`config.mk`:
```
export PLATFORM = asap7
export DESIGN_NAME = mem_arbiter
export DESIGN_NICKNAME = d
export VERILOG_FILES = /design/src/rtl/cpu_pkg.sv /design/src/rtl/arb_skip_counter.sv /design/src/rtl/mem_arbiter.sv
export SDC_FILE = /design/constraint.sdc
export NUM_CORES = 1
export LEC_CHECK = 0
export BUFFER_PORTS_ARGS = -buffer_cell BUFx2_ASAP7_75t_R
export CELL_PAD_IN_SITES_DETAIL_PLACEMENT = 1
export CELL_PAD_IN_SITES_GLOBAL_PLACEMENT = 2
export CORE_UTILIZATION = 30
export CORNER = WC
export CTS_BUF_LIST = BUFx8_ASAP7_75t_R
export DETAILED_ROUTE_END_ITERATION = 10
export HOLD_SLACK_MARGIN = 10.0
export PLACE_DENSITY_LB_ADDON = 0.1
export SETUP_SLACK_MARGIN = 5.0
export SLEW_MARGIN = 20
export SYNTH_ARGS = -nofsm -noshare
export SYNTH_HDL_FRONTEND = slang
export SYNTH_SLANG_ARGS = --single-unit
```
`constraint.sdc`:
```
# times in ps, capacitances in fF
create_clock -name Clk -period 340 [get_ports Clk]
set_clock_uncertainty 20 [all_clocks]
set_input_delay 85 -clock Clk [delete_from_list [all_inputs] [get_ports Clk]]
set_output_delay 85 -clock Clk [all_outputs]
set_load 1 [all_outputs]
```
`src/rtl/cpu_pkg.sv`:
```
// Shared CPU-side definitions: word width, arbiter state encodings and
// cacheStall bit positions.
package cpu_pkg;

  localparam int WORD_SIZE = 16;

  typedef enum logic [1:0] {
    ARB_IDLE   = 2'd0,
    ARB_BUSY_I = 2'd1,
    ARB_BUSY_D = 2'd2
  } arb_state_e;

  localparam int STALL_I = 0;
  localparam int STALL_D = 1;

endpackage

```
`src/rtl/arb_skip_counter.sv`:
```
// Saturating up-counter with synchronous clear; at_max flags the saturation value.
// Clear wins over increment.
module arb_skip_counter #(
  parameter int W   = 3,
  parameter int MAX = 4
) (
  input  logic         clk,
  input  logic         rst_n,
  input  logic         inc,
  input  logic         clr,
  output logic [W-1:0] cnt,
  output logic         at_max
);

  localparam logic [W-1:0] MAX_V = W'(MAX);

  logic [W-1:0] cnt_q, cnt_d;

  always_comb begin
    cnt_d = cnt_q;
    if (clr)
      cnt_d = '0;
    else if (inc && !at_max)
      cnt_d = cnt_q + 1'b1;
  end

  always_ff @(posedge clk or negedge rst_n) begin
    if (!rst_n) cnt_q <= '0;
    else        cnt_q <= cnt_d;
  end

  assign cnt    = cnt_q;
  assign at_max = (cnt_q == MAX_V);

endmodule

```
`src/rtl/mem_arbiter.sv`:
```
// Arbitrates one unified memory port between instruction fetch and data access.
// Data has priority; the skip counter forces an I grant after MAX_SKIP I-losses.
//
// state      | meaning
// ARB_IDLE   | no transaction, arbitrate eligible requests
// ARB_BUSY_I | instruction read strobed, waiting for m_ack
// ARB_BUSY_D | data read/write strobed, waiting for m_ack
module mem_arbiter #(
  parameter int WORD_SIZE = cpu_pkg::WORD_SIZE,
  parameter int MAX_SKIP  = 4,
  parameter int SKIP_W    = 3
) (
  input  logic                 Clk,
  input  logic                 Reset_N,
  input  logic                 i_req,
  input  logic [WORD_SIZE-1:0] i_addr,
  output logic [WORD_SIZE-1:0] i_rdata,
  output logic                 i_valid,
  input  logic                 d_req,
  input  logic                 d_we,
  input  logic [WORD_SIZE-1:0] d_addr,
  input  logic [WORD_SIZE-1:0] d_wdata,
  output logic [WORD_SIZE-1:0] d_rdata,
  output logic                 d_valid,
  output logic [1:0]           cacheStall,
  output logic                 m_readM,
  output logic                 m_writeM,
  output logic [WORD_SIZE-1:0] m_address,
  output logic [WORD_SIZE-1:0] m_wdata,
  input  logic [WORD_SIZE-1:0] m_rdata,
  input  logic                 m_ack
);

  cpu_pkg::arb_state_e state_q, state_d;

  logic                 m_read_q, m_read_d;
  logic                 m_write_q, m_write_d;
  logic [WORD_SIZE-1:0] addr_q, addr_d;
  logic [WORD_SIZE-1:0] wdata_q, wdata_d;
  logic [WORD_SIZE-1:0] i_rdata_q, i_rdata_d;
  logic [WORD_SIZE-1:0] d_rdata_q, d_rdata_d;
  logic                 i_valid_q, i_valid_d;
  logic                 d_valid_q, d_valid_d;

  logic              skip_inc, skip_clr, skip_at_max;
  logic [SKIP_W-1:0] skip_cnt;

  // A request still held during its own completion cycle must not be re-granted.
  logic i_elig, d_elig;
  assign i_elig = i_req & ~i_valid_q;
  assign d_elig = d_req & ~d_valid_q;

  arb_skip_counter #(.W(SKIP_W), .MAX(MAX_SKIP)) u_skip (
    .clk    (Clk),
    .rst_n  (Reset_N),
    .inc    (skip_inc),
    .clr    (skip_clr),
    .cnt    (skip_cnt),
    .at_max (skip_at_max)
  );

  always_comb begin
    state_d   = state_q;
    m_read_d  = m_read_q;
    m_write_d = m_write_q;
    addr_d    = addr_q;
    wdata_d   = wdata_q;
    i_rdata_d = i_rdata_q;
    d_rdata_d = d_rdata_q;
    i_valid_d = 1'b0;
    d_valid_d = 1'b0;
    skip_inc  = 1'b0;
    skip_clr  = 1'b0;
    case (state_q)
      cpu_pkg::ARB_IDLE: begin
        if (d_elig && (!i_elig || !skip_at_max)) begin
          state_d   = cpu_pkg::ARB_BUSY_D;
          addr_d    = d_addr;
          wdata_d   = d_wdata;
          m_read_d  = ~d_we;
          m_write_d = d_we;
          skip_inc  = i_elig;
        end else if (i_elig) begin
          state_d   = cpu_pkg::ARB_BUSY_I;
          addr_d    = i_addr;
          m_read_d  = 1'b1;
          m_write_d = 1'b0;
          skip_clr  = 1'b1;
        end
      end
      cpu_pkg::ARB_BUSY_I: begin
        if (m_ack) begin
          state_d   = cpu_pkg::ARB_IDLE;
          m_read_d  = 1'b0;
          i_rdata_d = m_rdata;
          i_valid_d = 1'b1;
        end
      end
      cpu_pkg::ARB_BUSY_D: begin
        if (m_ack) begin
          state_d   = cpu_pkg::ARB_IDLE;
          m_read_d  = 1'b0;
          m_write_d = 1'b0;
          if (m_read_q) d_rdata_d = m_rdata;
          d_valid_d = 1'b1;
        end
      end
      default: state_d = cpu_pkg::ARB_IDLE;
    endcase
  end

  always_ff @(posedge Clk or negedge Reset_N) begin
    if (!Reset_N) begin
      state_q   <= cpu_pkg::ARB_IDLE;
      m_read_q  <= 1'b0;
      m_write_q <= 1'b0;
      addr_q    <= '0;
      wdata_q   <= '0;
      i_rdata_q <= '0;
      d_rdata_q <= '0;
      i_valid_q <= 1'b0;
      d_valid_q <= 1'b0;
    end else begin
      state_q   <= state_d;
      m_read_q  <= m_read_d;
      m_write_q <= m_write_d;
      addr_q    <= addr_d;
      wdata_q   <= wdata_d;
      i_rdata_q <= i_rdata_d;
      d_rdata_q <= d_rdata_d;
      i_valid_q <= i_valid_d;
      d_valid_q <= d_valid_d;
    end
  end

  assign i_rdata   = i_rdata_q;
  assign d_rdata   = d_rdata_q;
  assign i_valid   = i_valid_q;
  assign d_valid   = d_valid_q;
  assign m_readM   = m_read_q;
  assign m_writeM  = m_write_q;
  assign m_address = addr_q;
  assign m_wdata   = wdata_q;

  // Gated by reset so every output reads 0 while Reset_N is low.
  assign cacheStall[cpu_pkg::STALL_I] = Reset_N & i_req & ~i_valid_q;
  assign cacheStall[cpu_pkg::STALL_D] = Reset_N & d_req & ~d_valid_q;

endmodule
```
==> summary by stage, run 1 <==
Synth
After technology mapping, the gate count stands at 394. The biggest area consumer among synthesized cells is DFFASRHQNx1. The area fraction of the dominant cell type after synthesis is 50.30%. The sequential-to-total area share from yosys stat is 50.30%. The number of distinct library cells after synthesis is 27. The synthesized design contains 73 register bits. The combined area of all synthesized cells is 55.01 sq um. Among all cell types in the netlist, the one instantiated most often is INVx1. Among all flip-flop cells after synthesis, the most frequent one is DFFASRHQNx1. The mean area per synthesized cell is 0.1396 sq um. Sorting the synthesized cells by how often they occur yields INVx1, DFFASRHQNx1, NOR2x1. In the synthesized netlist the async set-or-reset flop fraction comes to 100.0%. Yosys attributes the largest share of cell area to DFFASRHQNx1, NOR2x1, AO21x1. For this run, the number of Yosys warnings is 1.

Worst setup path
The startpoint identified for the worst register-to-register timing path is d_valid. At the worst endpoint, the required time is 235 ps. By startpoint and endpoint, the worst setup path is classified as register to output pin. Setup slack on the worst reg-to-reg path comes out at -40 ps.

The kind of start point of the critical path is a register. Traced cell by cell, the critical path runs through BUFx3, BUFx6f, AND3x1, BUFx3. Data arrives at the worst endpoint at 286 ps. The cell repeated most along the worst path is BUFx3. The largest stage delay on the critical path is 94 ps. The number of buffers and inverters on the critical path is 3. The worst register-to-register path has a depth of 6.

The largest individual stage delay along the critical path comes from the cell DFFASRHQNx1. STA classifies the critical path endpoint as an output pin. The critical-path maximum fanout is 3.

Broken down by cell family, the worst path's largest delay share belongs to flip-flops. The critical register-to-register path endpoint is m_address[12].

Timing
The shortest clock period the worst path allows after layout is 391.1 ps. Setup repair after global routing could not meet its margin everywhere. The number of hold-slack violations in the final timing report is 0.

In the final timing run, aggregate negative setup slack is -1923 ps. Across all hold checks on the routed design, the worst slack comes to 17.12 ps. The worst slew slack as a fraction of its limit is 39.70%. The final critical-path share of the clock period is 115.0%. Setup violations remaining at the end of the flow were counted as 78. The smallest setup slack after layout is -51.08 ps. The count of pins over their slew limit is 0. The maximum clock frequency is 2557 MHz. For the pin with the worst max-slew slack, the measured transition is 192.9 ps.

Drt
The number of nets still failing antenna checks after routing is 0. In the routed layout, each cell is associated on average with a via count of 5.908. The via count is 4768. The pre-antenna-repair detailed-routing pass consisted of 4 iterations. The routed length per placed instance is 1.866 um. The remaining routing DRC violations is 0.

The detailed router finished its first iteration with 121 violations. The wire length after detailed routing is 1506 um.

Place
The number of placed instances, taps included, is 710. Once placement finished, the instance area stood at 72.43 sq um. The final estimated routing congestion in global placement is 0.5574. The total half-perimeter wirelength after legalization and detailed placement is 1034 um. The worst slack at placement is -43.03 ps. During placement, the flow inserted port buffers numbering 139.

Floorplanning
The die outline area is 241.5 sq um. The initial utilization of the core area, before any placement, comes to 30.80%. The die is 15.54 um wide.

The area of the placeable core is 178.6 sq um. In this run the vertical extent of the chip is 15.54 um. 140 I/O pins were placed. The number of cell rows is 49.

Finish
The number of antenna repair diodes is 0. The post-route netlist has 48.80% of its cells at a drive strength greater than 1. The utilization after layout is 47.46%. The finished cells cover 84.77 sq um. The area growth from synthesis to layout is 54.10%.

The number of non-filler instances in the completed layout is 807. After the last flow step, the layout net total stands at 775.

Clock tree
CTS placed an instance of BUFx8 at the clock tree root. The later-pin clock latency in the skew report is 76 ps. The quantity of hold-fixing buffers added after cts is 0. The tree built by TritonCTS fans out to 73 sinks.

The maximum count of clock buffers along a single path is 2. The CTS tree is built. The H-tree was split into 3 levels.

The clock slew at the register clock pins of the worst setup and hold paths is 25 ps. The total clock buffers created by CTS is 9.

Power
In this run the power density over the cells is 15770 nW/um^2. Across the VDD grid, the largest voltage drop is 0.003280 V. Summing internal, switching and leakage power gives 1.337 mW. Summed over all cells, the static leakage comes to 898.5 nW.

GRT
Global routing used 7.490% of the available tracks across all layers. The via count of the first global-routing pass was 4623. The leftover overflow at the end of global routing is 0. The first global-routing pass estimated 2314 um of wire. Entering global routing, the biggest net connects 74 pins.

Outcome
The final reports fail on setup timing. The run finished, with violations left.

Worst hold path
The type of the worst min-delay path is primary input to register. The cell depth of the worst min-delay path is 2. The capture endpoint of the worst hold path is i_rdata[8].

In this run the most critical hold path is launched from m_rdata[8].

Run
Across the run, the number of max-cap violations was 0.
[worst max-delay path by stage]
stage / to / slack, ps / depth (start not counted) / startpoint
2_1_floorplan: m_wdata[10] / -24 / 6 / state_q[0]
3_3_place_gp: u_skip.cnt[2] / -33 / 5 / i_valid
3_5_place_dp: u_skip.cnt[2] / -43 / 5 / i_valid
4_1_cts: cacheStall[1] / -55 / 4 / d_valid
5_1_grt: cacheStall[1] / -61 / 4 / d_valid
6_report: cacheStall[1] / -51 / 4 / d_valid
[layout by cell type, fill, tap and decap left out, drive strengths merged]
master     Yosys  layout
OA211          1       1
AO21          52      52
XOR2           1       1
AND4           5       5
AND5          16      16
AND3          21      21
BUF           32     271
INV           76      80
NAND2         21      21
AND2           2       2
TIEHI          1      73
OR5            1       1
AO221         16      16
DFFASRHQN     73      73
NOR2          50      50
OR3            1       1
AO32           3       3
OA21          19      19
OR2            1       1
OA31           1       1
AOI211         1       1
[what timing repair did]
| action | 4_1_cts | 5_1_grt |
|---|---|---|
| resized for setup | 65 | 64 |
| setup buffers | 41 | 32 |
| pin swaps | 33 | 11 |
| cloned | 10 | 0 |
| setup endpoints to repair | 104 | 135 |
[worst reg2reg max path, delay by kind of cell, from the launching register on]
| kind | cells | stage delay (ps) |
|---|---|---|
| buf+inv | 3 | 123 |
| compound gates | 2 | 92 |
| simple gates | 1 | 22 |
| flops | 1 | 94 |
[layout make-up]
class                   count  area, sq um
multi-input cells         212        23.01
tie cells                  73        3.193
clock buffers              11        1.925
inverters                  76        3.397
flip-flops and latches     73        27.67
repair buffers            260        22.38
fillers                  1283        93.84
clock inverters             4       0.3353
well taps                  98        2.858
[logic make-up after synthesis]
group           share of synthesized area, %
simple gates                           19.90
buf+inv                                11.56
compound gates                         17.86
flops                                  50.30
xor+xnor                              0.2915
other cells                          0.07951
[report_power, final]
group          switching [mW]  internal [mW]  total (mW)
clock                  0.0741         0.0901       0.164
sequential             0.0582          0.344       0.403
combinational           0.322          0.448       0.770
[flip-flops by register name (all words and copies together) (netlist names), 2 cells and up]
register,count
m_wdata,16
d_rdata,16
state_q,2
u_skip.cnt,3
m_address,16
i_rdata,16
[metal layers]
layer | vias up | routed length [um] | track usage [%]
M1 | 1841 | - | -
M2 | 2579 | 634 | 17.57
M3 | 259 | 681 | 13.92
M4 | 89 | 113 | 2.538
M5 | 0 | 75 | 2.838
M6 | 0 | 0 | 0
M7 | - | 0 | 0
No activity file was read; power rests on OpenSTA's default activity.
==> inputs of run 2 (changes only) <==
--- a/config.mk
+++ b/config.mk
@@ -18,4 +18,6 @@
 export SLEW_MARGIN = 20
 export SYNTH_ARGS = -nofsm -noshare
 export SYNTH_HDL_FRONTEND = slang
+export SYNTH_HIERARCHICAL = 1
+export SYNTH_MINIMUM_KEEP_SIZE = 0
 export SYNTH_SLANG_ARGS = --single-unit
==> run 2 against run 1 <==
Compared with the run above:
- sequential cell count did not move
- critical path depth did not move
- the flow still finishes with violations (setup timing)
- largest power group unchanged
- sequential power fell by 12%
- largest cell class unchanged
==> summary by stage, run 2 <==
Worst setup path
The type of destination of the critical path is an output pin. Following the worst setup path forward leads to its endpoint at cacheStall[1]. The critical path is of the register to output pin type. The start point of the critical path is d_valid.

The worst endpoint required time is 235 ps. The critical register-to-register path endpoint is u_skip/cnt[2]. The signal arrival time at the worst endpoint is 286 ps.

The worst setup path is launched from a register. The critical-path maximum fanout is 2. The register-to-register setup slack is -49 ps.

The worst register-to-register path begins at u_skip/cnt[2]. The number of cells on the worst reg-to-reg path is 6.

Synth
The most used flip-flop cell after synthesis is DFFASRHQNx1. Summed over all instances, the cell type with the most area after synthesis is DFFASRHQNx1. The area fraction of the dominant cell type after synthesis is 55.96%. Of all flip-flops after synthesis, the portion carrying an async set or reset was 100.0%. During synthesis, Yosys emitted a total of 33 warnings. A synthesized cell averages 0.1512 sq um. Summing the sequential cell areas from Yosys gives 55.96% of the chip area. The most instantiated library cell after synthesis is INVx1. The cell count after synthesis came out at 327. The number of distinct library cells after synthesis is 30. In the post-synthesis netlist, the biggest area contributors are DFFASRHQNx1, AO21x1, INVx1. In this run, synthesis produced a sequential element count of 73.

In the synthesized netlist, the cells that appear most often are INVx1, DFFASRHQNx1, AO21x1. Summing every instance area after synthesis gives 49.46 sq um.

Clock tree
The total clock buffers created by CTS is 9. The quantity of hold-fixing buffers added after cts is 0. The clock passes through at most 2 buffers. The tree built by TritonCTS fans out to 73 sinks. The count of H-tree levels built during CTS is 3. The tree is rooted in a BUFx8.

TritonCTS built the clock tree. The later-pin clock latency in the skew report is 75 ps. After clock tree synthesis, the clock-pin slew on the worst setup and hold paths is 22 ps.

Timing
Hold is met by 23.76 ps. Setup repair after global routing could not meet its margin everywhere. Derived from the worst setup path, the maximum achievable clock frequency is 2557 MHz. The actual slew at the worst max-slew pin is 158.7 ps. In this run the tightest slew margin relative to its limit is 50.40%. The number of endpoints failing setup at the final stage is 59.

The smallest setup slack after layout is -51.13 ps. The count of pins over their slew limit is 0. The number of hold-slack violations in the final timing report is 0. After layout, the minimum clock period comes to 391.1 ps. The final critical-path share of the clock period is 115.0%.

Run
The tool flagged a number of max-cap violations equal to 0.

Outcome
The run finished, with violations left. The final reports fail on setup timing.

Drt
The number of detailed-routing iterations run before antenna repair is 4. The initial DRC count is 69. The wire length after detailed routing is 1418 um. After detailed routing, the average wire length per cell comes to 2.070 um. The average vias per placed instance is 6.253. The count of nets left with antenna violations once routing finished came out at 0. The remaining routing DRC violations is 0. The via count is 4283.

Finish
In the layout the commonest cells are BUFx2, DFFASRHQNx1, TIEHIx1. The repair_antennas step left the layout with diodes totalling 0. The area growth from synthesis to layout is 53.80%.

Cells with a size suffix above 1 make up 46.70% of the layout. After routing the design area is 76.06 sq um. The final layout contains 658 nets. The most common cell after layout, fill and taps aside is BUFx2.

Excluding fillers, the count of instances in the completed layout stands at 685.

Power
In this run the power density over the cells is 13940 nW/um^2. The maximum vdd ir drop is 0.003183 V. The analysis attributes to cell leakage a power of 757.1 nW.

Place
The instance area at placement is 66.76 sq um. The number of buffers inserted by port buffering is 139. Summed over all nets, the half-perimeter wirelength after detailed placement is 1001 um.

The total instance count after detailed placement is 641. The congestion estimate from routability-driven global placement came to 0.5562.

GRT
The first global-routing pass estimated 2229 um of wire. The leftover overflow at the end of global routing is 0. The maximum number of pins on one net before global-route repair is 51.

Across every metal layer, demand over resource in global routing totals 7.894%. The via count of the first global-routing pass is 4221.

Floorplanning
The die outline area is 220.2 sq um. The floorplan has 47 rows. The area of the placeable core is 162.4 sq um. The I/O pin count is 140. The initial standard-cell utilization of the core is 30.45%. The horizontal extent of the die is 14.84 um.

The height of the chip is 14.84 um.

Worst hold path
The type of the worst min-delay path is primary input to register.
[run 2: cell types whose count changed in the layout (fill, tap and decap cells not counted), moves of 16 or more]
cell	before	now
NOR2x2	24	0
BUFx3	62	20
NOR2x1	26	3
AO222x2	0	16
AO221x1	16	0
NAND2x1	18	2
[run 2: what timing repair did]
| item | CTS | global route |
|---|---|---|
| setup buffers | 14 | 10 |
| cloned | 9 | 1 |
| gates resized for setup | 67 | 18 |
| pin swaps | 44 | 17 |
| setup endpoints to repair | 79 | 87 |
[run 2: worst min path at each step]
stage	from	endpoint	slack [ps]	depth (start not counted)
2_1_floorplan	Reset_N	d_rdata[0]	37	0
3_3_place_gp	i_rdata[1]	i_rdata[1]	64	1
3_5_place_dp	i_rdata[1]	i_rdata[1]	65	1
4_1_cts	d_we	m_writeM	20	2
5_1_grt	d_we	m_writeM	21	2
6_report	d_we	m_writeM	24	2
[run 2: cells by family (layout without fill, tap and decap cells)]
logic type             count (synthesis)  in the layout  share of synthesized area, %
other                                  2             73                        0.1769
and+or+nand+nor                       72             77                         15.18
DFF                                   73             73                         55.96
buffers and inverters                104            292                         11.88
AOI/OAI and AO/OA                     76             76                         16.80
[run 2: power by group]
group	total (mW)	internal (mW)	switching [mW]
clock	0.137	0.0724	0.0646
combinational	0.569	0.295	0.273
sequential	0.354	0.324	0.0302
total	1.06	0.691	0.368
[run 2: final cells by class]
| class | count | area, sq um |
|---|---|---|
| Multi-Input combinational cell | 153 | 20.18 |
| Inverter | 79 | 3.732 |
| Tap cell | 94 | 2.741 |
| Timing Repair Buffer | 199 | 16.74 |
| Sequential cell | 73 | 27.67 |
| Clock buffer | 9 | 1.575 |
| Tie cell | 73 | 3.193 |
| Fill cell | 1087 | 86.34 |
| Clock inverter | 5 | 0.2333 |
[run 2: critical path, cell delays in order, from the launching register on]
cell and delay [ps]:
DFFASRHQNx1 96, BUFx3 39, BUFx6f 25, AND3x1 24
BUFx3 27
[run 2: per-layer routing]
layer / up-vias / GRT usage (%) / wire length [um]
M6: 0 / 0 / 0
M4: 72 / 3.155 / 118
M1: 1580 / - / -
M7: - / 0 / 0
M5: 0 / 3.431 / 71
M3: 241 / 14.36 / 639
M2: 2390 / 18.05 / 589
[run 2: stage by stage]
stage	util, %	total power, mW	TNS [ps]	setup WS [ps]
4_1_cts	46.31	1.051	-1243	-54.93
3_5_place_dp	41.11	0.8335	-2498	-48.01
5_1_grt	46.84	1.106	-1877	-60.84
6_report	46.84	1.060	-1461	-51.13
3_3_place_gp	41.11	0.8294	-2118	-42.36
2_1_floorplan	-	0.6731	-1218	-128.4
==> inputs of run 3 (changes only) <==
--- a/config.mk
+++ b/config.mk
@@ -8,7 +8,7 @@
 export BUFFER_PORTS_ARGS = -buffer_cell BUFx2_ASAP7_75t_R
 export CELL_PAD_IN_SITES_DETAIL_PLACEMENT = 1
 export CELL_PAD_IN_SITES_GLOBAL_PLACEMENT = 2
-export CORE_UTILIZATION = 30
+export CORE_UTILIZATION = 36
 export CORNER = WC
 export CTS_BUF_LIST = BUFx8_ASAP7_75t_R
 export DETAILED_ROUTE_END_ITERATION = 10
==> constraint.sdc (replaced) <==
# times in ps, capacitances in fF
create_clock -name Clk -period 500 [get_ports Clk]
set_clock_uncertainty 20 [all_clocks]
set_input_delay 125 -clock Clk [delete_from_list [all_inputs] [get_ports Clk]]
set_output_delay 125 -clock Clk [all_outputs]
set_load 1 [all_outputs]
==> run 3 against run 2 <==
Compared with the run above:
- the run now ends clean
- core utilization rose by 1.8 points
- highest routed layer unchanged
- worst hold slack better by 38 ps
- clock power fell by 25%
- cell area shrank 13%
- die area fell by 15%
- critical path type is now register to register
- sequential cell count is the same
- sequential power fell by 31%
- count of clock-buffer cells in the layout is 2 higher
- total power decreased by 40%
- final cell count decreased by 8.9%
==> summary by stage, run 3 (synthesized netlist as in run 2, its figures left out) <==
GRT
After global routing, the most crowded layer is M2. The M3 capacity usage during global routing is 14.47%. The maximum number of pins on one net before global-route repair is 74. The first global-routing pass estimated 1946 um of wire.

The via count of the first global-routing pass is 3849. For this run, global-route usage on M4 was measured as 3.829%. Global routing consumed, over all layers together, 8.121% of the routing resources. Global routing used 17.88% of the available M2 tracks.

The leftover overflow at the end of global routing is 0.

Drt
In this run the remaining antenna-violating nets after routing total 0. In this run, the number of DRC markers left after iteration 0 of detailed routing was 90. For this block, the routed nets add up to 1238 um of wire. After detailed routing, the average wire length per cell comes to 1.984 um. The routed layout has 3973 vias. For this run, the detailed router's first-pass iteration total came to 3.

The remaining routing DRC violations is 0. The average vias per placed instance is 6.367.

Outcome
The flow ran to the end, and the final reports show no timing, DRC or antenna violations.

Clock tree
Counting the buffers created by CTS gives 9. The clock tree synthesis step divided the H-tree into 3 levels. The CTS tree is built.

Clock-pin slew was measured on the worst setup and hold paths at 21 ps. The maximum count of clock buffers along a single path is 2. The setup fix buffers added after clock tree synthesis is 0. Post-CTS repair changed the size of 0 cells. The root buffer selected by CTS is BUFx8. The later-pin clock latency in the skew report is 75 ps.

The number of hold buffers added after CTS was 0. The total clock sinks is 73.

Power
The design internal power is 424.9 uW. The cell leakage power is 585.0 nW. The sequential cell fraction of total power is 38.2%. The relative contribution of combinational cells to total power is 45.7%.

Of the total power, the share spent switching nets is 33.43%. Summing internal, switching and leakage power gives 639.2 uW. The power per unit of standard cell area is 9701 nW/um^2. Across the VDD grid, the largest voltage drop is 0.002855 V. The reported net switching power is 213.7 uW.

The clock network power share is 16.2%.

Place
Port buffering added 139 buffers. The final estimated routing congestion in global placement is 0.5420. The worst slack at placement is 59.18 ps.

The total half-perimeter wirelength after legalization and detailed placement is 928.9 um.

Floorplanning
The region available for standard cell placement spans 135.4 sq um. Pin placement for this block handled 140 I/O pins. The initial standard-cell utilization of the core is 36.52%. The die is 13.72 um wide.

The height of the chip is 13.72 um. The floorplan has 43 rows. The floorplan step defined a die boundary enclosing 188.2 sq um.

Worst setup path
The cell family contributing the most delay on the critical path is flip-flops. Data on the critical path is required at its endpoint by 525 ps. STA classifies the critical path endpoint as a register. The critical path class is register to register.

The number of buffers and inverters on the critical path is 1. The signal arrival time at the worst endpoint is 467 ps. The largest stage delay on the critical path is 137 ps. The kind of start point of the critical path is a register.

In this run the worst path has a maximum fanout of 18. The signal on the critical path passes through INVx1, OR3x2, AO21x1. The cell at the slowest stage of the critical path is DFFASRHQNx1.

Timing
The final total negative setup slack is 0 ps. The number of endpoints failing setup at the final stage is 0. The count of pins over their slew limit is 0. The maximum clock frequency is 2260 MHz. The smallest setup slack after layout is 57.59 ps. The number of hold-slack violations in the final timing report was 0. The shortest clock period the worst path allows after layout is 442.4 ps. Setup repair after global routing left no endpoint under its margin. After layout, the worst path uses 88.48% of the clock period. Measured against its own limit, the worst slew margin works out to 35.45%.

At the pin with the least slew margin, the transition time is 206.6 ps.

Finish
The most common cell after layout, fill and taps aside is BUFx2. After the last flow step, the layout net total stands at 605. The library cells used most frequently in the layout, excluding fill and tap cells, are BUFx2, INVx1, DFFASRHQNx1, TIEHIx1, AO21x1. The area growth from synthesis to layout is 33.23%. 0 antenna diodes ended up in the layout.

The proportion of layout cells with a drive suffix above 1 is 36.06%.

Worst hold path
The type of the worst min-delay path is primary input to register.

Run
The number of maximum-capacitance violations is 0.
run 3: per-stage QoR:
stage               utilization, %  cell area [sq um]  hold WS, ps  cells
finish                       48.65              65.89        61.87    624
floorplan                        -              52.58        61.08    398
CTS                          48.65              65.89        59.52    624
detailed placement           47.14              63.83        66.32    610
global placement             47.14              63.83        65.36    610
global route                 48.65              65.89        58.40    624
run 3: final timing paths:
check                      slack, ps  cells past startpoint          end        from
setup / recovery                  58                      3  i_rdata[11]  state_q[1]
hold / removal                    62                      2     m_writeM        d_we
setup reg to reg                  58                      3  i_rdata[11]  state_q[1]
hold reg to reg                   67                      1   i_rdata[1]  i_rdata[1]
max in group asynchronous        310                      2   m_wdata[0]     Reset_N
min in group asynchronous         95                      2   m_wdata[5]     Reset_N
run 3: area by class of cell:
class,instances,area [sq um]
fillers,957,69.53
repair buffers,151,11.08
clock buffers,11,1.925
tie cells,73,3.193
clock inverters,3,0.1312
inverters,79,3.543
multi-input cells,148,15.83
flip-flops and latches,73,27.67
well taps,86,2.508
run 3: worst reg2reg max path, stage by stage (launching register included):
cell	delay, ps
DFFASRHQNx1	137
INVx1	114
OR3x2	94
AO21x1	47
run 3: power groups by stage:
stage	combinational, mW	sequential (mW)	clock (mW)
finish	0.292	0.244	0.103
global route	0.310	0.247	0.110
CTS	0.295	0.245	0.106
detailed placement	0.294	0.247	0
global placement	0.291	0.246	0
floorplan	0.211	0.242	0
run 3: metal layers:
metal / routed length [um] / up-vias / share of wire (%)
M2: 494 / 2186 / 40
M5: 70 / 0 / 5.7
M3: 551 / 240 / 45
M6: 0 / 0 / 0
M1: - / 1469 / -
M4: 122 / 78 / 9.9
M7: 0 / - / 0
